$ cat src/rtl/sim_run_ctrl.sv
// rtl/sim_run_ctrl.sv - difftest run sequencer: DUT reset hold, checker init handshake, stepping, log window, perf pulses, finish code
module sim_run_ctrl #(
    parameter int unsigned RESET_CYCLES = 50,
    parameter int unsigned INIT_TIMEOUT = 1000
) (
    input  logic        clock,
    input  logic        reset,
    input  logic [63:0] cfg_max_cycles,
    input  logic [63:0] cfg_log_begin,
    input  logic [63:0] cfg_log_end,
    input  logic [31:0] cfg_perf_interval,
    output logic        dut_reset,
    output logic        init_req,
    input  logic        init_ack,
    output logic        step_en,
    input  logic        stop_req,
    output logic        log_enable,
    output logic        perf_dump,
    output logic        perf_clean,
    output logic [63:0] cycle_cnt,
    output logic        finish,
    output logic [1:0]  finish_code
);

    typedef enum logic [2:0] {HOLD, INIT, RUN, FLUSH, DONE} state_t;

    localparam logic [31:0] HOLD_LAST = 32'(RESET_CYCLES - 1);
    localparam logic [31:0] WAIT_LAST = 32'(INIT_TIMEOUT - 1);

    state_t      state;
    logic [31:0] hold_cnt;
    logic [31:0] wait_cnt;
    logic [31:0] perf_cnt;
    logic [63:0] max_q;
    logic [63:0] begin_q;
    logic [63:0] end_q;
    logic [31:0] interval_q;

    // Config seen by the next-cycle logic: live inputs on the edge that
    // latches them (INIT -> RUN), latched copies afterwards.
    logic [63:0] eff_begin;
    logic [63:0] eff_end;
    logic [31:0] eff_int;
    logic [31:0] perf_last;
    logic [31:0] perf_inc;
    logic [63:0] cnt_inc;
    logic        max_hit;
    logic        log_first;
    logic        log_run;
    logic        dump_first;
    logic        dump_run;

    // Next-cycle values for the registered outputs of the RUN state.
    always_comb begin
        eff_begin  = (state == INIT) ? cfg_log_begin     : begin_q;
        eff_end    = (state == INIT) ? cfg_log_end       : end_q;
        eff_int    = (state == INIT) ? cfg_perf_interval : interval_q;
        perf_last  = eff_int - 32'd1;
        perf_inc   = (perf_cnt == perf_last) ? 32'd0 : perf_cnt + 32'd1;
        cnt_inc    = (&cycle_cnt) ? cycle_cnt : cycle_cnt + 64'd1;
        max_hit    = (max_q != 64'd0) && (cycle_cnt == max_q - 64'd1);
        log_first  = (eff_end != 64'd0) && (eff_begin == 64'd0);
        log_run    = (eff_end != 64'd0) && (eff_begin <= cnt_inc) && (cnt_inc < eff_end);
        dump_first = (eff_int == 32'd1);
        dump_run   = (eff_int != 32'd0) && (perf_inc == perf_last);
    end

    // Run sequencer: state, counters, latched config and registered outputs.
    always_ff @(posedge clock) begin
        if (!reset) begin
            state       <= HOLD;
            hold_cnt    <= 32'd0;
            wait_cnt    <= 32'd0;
            perf_cnt    <= 32'd0;
            max_q       <= 64'd0;
            begin_q     <= 64'd0;
            end_q       <= 64'd0;
            interval_q  <= 32'd0;
            dut_reset   <= 1'b1;
            init_req    <= 1'b0;
            step_en     <= 1'b0;
            log_enable  <= 1'b0;
            perf_dump   <= 1'b0;
            perf_clean  <= 1'b0;
            cycle_cnt   <= 64'd0;
            finish      <= 1'b0;
            finish_code <= 2'd0;
        end else begin
            case (state)
                HOLD: begin
                    if (hold_cnt == HOLD_LAST) begin
                        state     <= INIT;
                        dut_reset <= 1'b0;
                        init_req  <= 1'b1;
                    end else begin
                        hold_cnt <= hold_cnt + 32'd1;
                    end
                end
                INIT: begin
                    if (init_ack) begin
                        state      <= RUN;
                        init_req   <= 1'b0;
                        step_en    <= 1'b1;
                        max_q      <= cfg_max_cycles;
                        begin_q    <= cfg_log_begin;
                        end_q      <= cfg_log_end;
                        interval_q <= cfg_perf_interval;
                        perf_cnt   <= 32'd0;
                        log_enable <= log_first;
                        perf_dump  <= dump_first;
                    end else if (wait_cnt == WAIT_LAST) begin
                        state       <= DONE;
                        init_req    <= 1'b0;
                        finish      <= 1'b1;
                        finish_code <= 2'd3;
                    end else begin
                        wait_cnt <= wait_cnt + 32'd1;
                    end
                end
                RUN: begin
                    cycle_cnt <= cnt_inc;
                    if (stop_req || max_hit) begin
                        state       <= FLUSH;
                        step_en     <= 1'b0;
                        log_enable  <= 1'b0;
                        perf_dump   <= 1'b1;
                        perf_clean  <= 1'b0;
                        finish_code <= stop_req ? 2'd1 : 2'd2;
                    end else begin
                        perf_cnt   <= perf_inc;
                        log_enable <= log_run;
                        perf_dump  <= dump_run;
                        perf_clean <= perf_dump;
                    end
                end
                FLUSH: begin
                    state     <= DONE;
                    perf_dump <= 1'b0;
                    finish    <= 1'b1;
                end
                DONE: begin
                    state <= DONE;
                end
                default: begin
                    state <= HOLD;
                end
            endcase
        end
    end

endmodule

$ cat config.mk
export PLATFORM = asap7
export DESIGN_NAME = sim_run_ctrl
export DESIGN_NICKNAME = d
export VERILOG_FILES = /design/src/rtl/sim_run_ctrl.sv
export SDC_FILE = /design/constraint.sdc
export NUM_CORES = 1
export LEC_CHECK = 0
export ABC_AREA = 1
export BUFFER_PORTS_ARGS = -buffer_cell BUFx4_ASAP7_75t_R
export CAP_MARGIN = 20
export CORE_MARGIN = 1
export CORE_UTILIZATION = 40
export CORNER = BC
export CTS_CLUSTER_DIAMETER = 50
export DETAILED_ROUTE_END_ITERATION = 8
export PLACE_DENSITY = 0.68
export SYNTH_ARGS = -nofsm -noshare
export SYNTH_HDL_FRONTEND = slang
export SYNTH_SLANG_ARGS = --single-unit
$ cat constraint.sdc
# times in ps, capacitances in fF
create_clock -name clock -period 490 [get_ports clock]
set_input_delay 73.5 -clock clock [delete_from_list [all_inputs] [get_ports clock]]
set_output_delay 73.5 -clock clock [all_outputs]
set_load 0.5 [all_outputs]
### Word-level counts from Yosys, hierarchy flattened

Cells that the tools add are included.

* order comparisons: 2
* mux-type cells: 35
* add/subtract/negate cells: 6
* reduce and logical (&&, ||, !) cells: 29
* eq/ne operators: 17
* bitwise gates (word level): 3

Operators by type and width (number)
* $mux 64: 3
* $mux 32: 4
* $reduce_bool 64->1: 2
* $add 32x1->32 const B: 3
* $add 64x1->64 const B: 1
* $eq 32x32->1: 2
* $eq 64x64->1: 1
* $le 64x64->1: 1
* $logic_not 64->1: 1
* $lt 64x64->1: 1
* $pmux 32 s2: 1
* $reduce_and 64->1: 1
* $sub 64x1->64 const B: 1
* $eq 32x1->1 const B: 1
* $eq 32x10->1 const B: 1
* $eq 32x6->1 const B: 1
* $reduce_bool 32->1: 1
* $sub 32x1->32 const B: 1
* $reduce_and 3->1: 6
* $mux 1: 12
* $mux 3: 4
* $pmux 3 s4: 1
* $ne 2x2->1 const B: 5
* $reduce_and 2->1: 5
* other kinds (17): 32

* output and inout port bits: 73
* input bits: 228
* flip-flop bits (word level): 396

### Longest topological paths before layout

* depth in word-level cells: 9
* depth in mapped cells: 28
* mapped depth without buffers: 25

### Worst setup path before layout

OpenSTA, ideal clock, no wires.

* path type: flip-flop to flip-flop
* start point: register state[0]
* end point: register perf_dump
* stages on the path, launching flop included: 26
* clock period less this slack: 444.7 ps
* library setup time: 15.4 ps
* data required time: 474.6 ps
* arrival time: 429.3 ps
* buffers on the path: 2
* path slack: 45.3 ps
* cells stage by stage: DFFHQNx1 -> INVx2 -> NAND2x2 -> BUFx6f -> OAI21x1 -> NAND2x2 -> NOR2x2 -> NAND2x2 -> NOR2x2 -> NAND2x2 -> NAND2x1 -> AOI21x1 -> NOR2x1 -> INVx1 -> NOR2x1 -> NAND3x1 -> NOR2x2 -> BUFx6f -> AOI21x1 -> XOR2x2 -> NAND2x1 -> NOR2x1 -> NAND2x1 -> NOR2x1 -> AOI21x1 -> AOI21x1

* word-level cells in the longest chain between the ends: 9
* elaborated cells on any way between the ends: 17

Ends and longest elaborated chain
* from (decl): line 30 `state_t state;`
* from (signal assigned): line 71 `state <= HOLD;`
* from (signal assigned): line 92 `state <= INIT;`
* from (signal assigned): line 101 `state <= RUN;`
* $eq 3x1->1: line 57, 89
* $mux 32: line 57 `eff_int = (state == INIT) ? cfg_perf_interval : interval_q;`
* $sub 32x1->32: line 58 `perf_last = eff_int - 32'd1;`
* $eq 32x32->1: line 59 `perf_inc = (perf_cnt == perf_last) ? 32'd0 : perf_cnt + 32'd1;`
* $mux 32: line 59
* $eq 32x32->1: line 65 `dump_run = (eff_int != 32'd0) && (perf_inc == perf_last);`
* $logic_and 1x1->1: line 65
* $mux 1: line 122 `if (stop_req || max_hit) begin`
* $pmux 1 s3: line 89 `case (state)`
* to (signal assigned): line 110 `perf_dump <= dump_first;`
* to (signal assigned): line 132 `perf_dump <= dump_run;`
* to (decl): line 18 `output logic perf_dump,`

Several ways; a longest one is shown, not always the timed one. The select of a mux whose other input is x is not followed.
A chain may end at the register's enable or synchronous reset.

### Worst setup path in the final report

* start point: register state[2]
* end point: register perf_dump

The elaborated chain is that of the path after synthesis.

==> impl_metrics.json <==
{
  "grt_setup_unrepaired": "false",
  "worstHoldStart": "cfg_perf_interval[10]",
  "nets": 4955,
  "status": "completed",
  "r2r_setup_slack_ps": 8,
  "cts_tree": "done",
  "finalCriticalPeriod_ps": 481.6,
  "slew_headroom": 0.09890,
  "total_power_mw": 6.966,
  "synth_comb_area_leader": "simple AND/OR/NAND/NOR gates",
  "utilization": 0.4376,
  "critPathRequiredTime_ps": 553,
  "worst_slew_pin_slew_ps": 288.4,
  "die_h_um": 37.72,
  "ctsHoldBuffers": 0,
  "synth_area_sq_um": 510.4,
  "numCtsBuffers": 26,
  "drv_cap": 0,
  "finalSetupViolCount": 0,
  "cts_root_buf": "BUFx8",
  "chipWidth_um": 37.72,
  "yosys.area_share.adder": 0.005142,
  "n_antenna_cell": 0,
  "yosys_warnings": 1,
  "grt_pass1_wl_um": 20630,
  "core-area_sq_um": 1272,
  "std_cell_rows": 132,
  "leakagePower_nw": 415.3,
  "ctsHtreeMaxLevel": 1,
  "cts.sinks": 396,
  "io_pins": 301,
  "timing.critical_path.mode_cell": "NAND2x1",
  "post_drt_wl_per_cell_um": 2.822,
  "max_freq_mhz": 2076,
  "clk_path_buf_depth": 3,
  "ys_types": 45,
  "peakVddDrop_mv": 5.480,
  "finClkSkew_ps": 9.774,
  "critical-path-slowest-cell": "DFFHQNx2",
  "drc_errors": 0,
  "grt.overflow.total": 0,
  "grt_use_total": 0.1158,
  "pre_cts_ws_ps": 6.585,
  "crit_fanout": 22,
  "start_kind": "flop",
  "drtIter0Drc": 781,
  "r2r_start": "state[2]",
  "gp_congestion": 0.6380,
  "async_reset_ff_frac": 0,
  "start_util": 0.4012,
  "synth_largest_area_cell": "DFFHQNx1",
  "area_delta_synth_final_pct": 9.058,
  "io_buffers": 300,
  "synth_top_area_frac": 0.2262,
  "ys_top_cells_by_area": "DFFHQNx1, NAND2x1, OA21x2",
  "ant_nets": 0,
  "finalCritPeriodShare": 0.9829,
  "worstHoldPathType": "primary input to flop",
  "startpoint": "state[2]",
  "worstSetupEndpointType": "flop",
  "ys_top_cells_by_count": "NAND2x1, INVx1, NOR2x1, OA21x2, DFFHQNx1",
  "power.density_nw_per_um2": 12510,
  "vias_per_cell": 7.931,
  "first_global_vias": 34040,
  "vias": 40260,
  "critPathMaxStageDelay_ps": 55,
  "synth-xor-area-share": 0.07958,
  "clk_pin_slew_ps": 16,
  "syn_inst": 4511,
  "drt_pre_antenna_iters": 6,
  "synth_most_common_cell": "NAND2x1",
  "timing.final.max_slew_violations": 0,
  "dp_hpwl_um": 11530,
  "ys.flop_type": "DFFHQNx1",
  "ys_seq_area_frac": 0.2262,
  "dieArea_sq_um": 1423,
  "synth-seq-cells": 396,
  "fin_setup_tns_ps": 0,
  "hold_violations": 0,
  "criticalPathCategory": "flop to flop",
  "yosys.area_share.simple": 0.3491,
  "syn_area_per_cell_sq_um": 0.1131,
  "synth_compound_area_frac": 0.2542,
  "clk_latency_ps": 79,
  "syn_nets": 4739,
  "layout_setup_ws_ps": 8.377,
  "grt_max_degree": 110,
  "drive_above_1_share": 0.3180,
  "totalWireLength_um": 14320,
  "worstPathArrival_ps": 545
}
[final timing paths]
path / cells after the start / endpoint
setup / recovery: 26 / perf_dump
setup reg to reg: 26 / perf_dump
hold reg to reg: 1 / finish_code[0]
hold / removal: 2 / interval_q[10]
[state kept, by name, indices dropped and copies added (netlist names), 3 cells and up]
register,flops
perf_cnt,32
wait_cnt,32
cycle_cnt,64
interval_q,32
end_q,64
hold_cnt,32
state,3
begin_q,64
max_q,64
[placed cells by master (no fill, tap or decap), types with 135 or more instances in the layout]
master | synthesis | routed
OAI21x1 | 225 | 225
BUFx4 | 1 | 299
AND3x1 | 240 | 239
AOI21x1 | 191 | 191
AND2x2 | 135 | 135
INVx1 | 589 | 587
DFFHQNx1 | 396 | 393
AO21x1 | 202 | 202
XOR2x2 | 208 | 208
NOR2x1 | 479 | 475
OA21x2 | 467 | 467
NAND2x1 | 609 | 599
[worst max-delay path: cells and delay by family, from the launching register on]
kind / cells / cell delay [ps]
AO/OA/AOI/OAI: 4 / 47
XOR/XNOR: 1 / 27
buffers and inverters: 3 / 53
flip-flops: 1 / 55
AND/OR/NAND/NOR: 18 / 255
[report_power, final]
group	switching, mW	internal (mW)
Sequential	0.0608	1.33
Combinational	2.63	1.82
Clock	0.501	0.617
[layout make-up]
| type | instances | area [sq um] |
|---|---|---|
| clock inverter | 8 | 1.414 |
| multi-input combinational | 3308 | 352.1 |
| timing repair buffer | 403 | 41.42 |
| inverter | 592 | 26.04 |
| fill | 6356 | 715.5 |
| clock buffer | 38 | 10.48 |
| tap | 331 | 9.652 |
| sequential | 396 | 115.5 |
[metal layers]
layer | global-route usage | vias to the layer above | routed length (um)
M4 | 0.03992 | 278 | 1808
M7 | 0 | - | 0
M6 | 0 | 0 | 0
M3 | 0.2064 | 2533 | 6133
M1 | - | 15230 | -
M5 | 0.01910 | 2 | 400
M2 | 0.3027 | 22220 | 5981
[metrics by stage]
| stage | instances | cell area, sq um | hold WS (ps) |
|---|---|---|---|
| 2_1_floorplan | 4511 | 510.4 | 35.13 |
| 3_5_place_dp | 5014 | 542.1 | 36.75 |
| 5_1_grt | 5076 | 556.7 | 8.592 |
| 4_1_cts | 5060 | 554.0 | 6.337 |
| 6_report | 5076 | 556.7 | 14.44 |
| 3_3_place_gp | 5014 | 542.1 | 36.56 |
[what timing repair did]
item                                    CTS  global route
endpoints found under the setup margin    0             6
gates resized for setup                   0            20
setup buffers                             0            16
[logic make-up (layout without fill, tap and decap cells)]
logic type / Yosys count / in the layout
simple gates: 1825 / 1825
compound gates: 1210 / 1210
buf+inv: 807 / 1041
flops: 396 / 396
xor+xnor: 253 / 253
fa+ha+maj: 20 / 20
No activity file was read; power rests on OpenSTA's default activity.
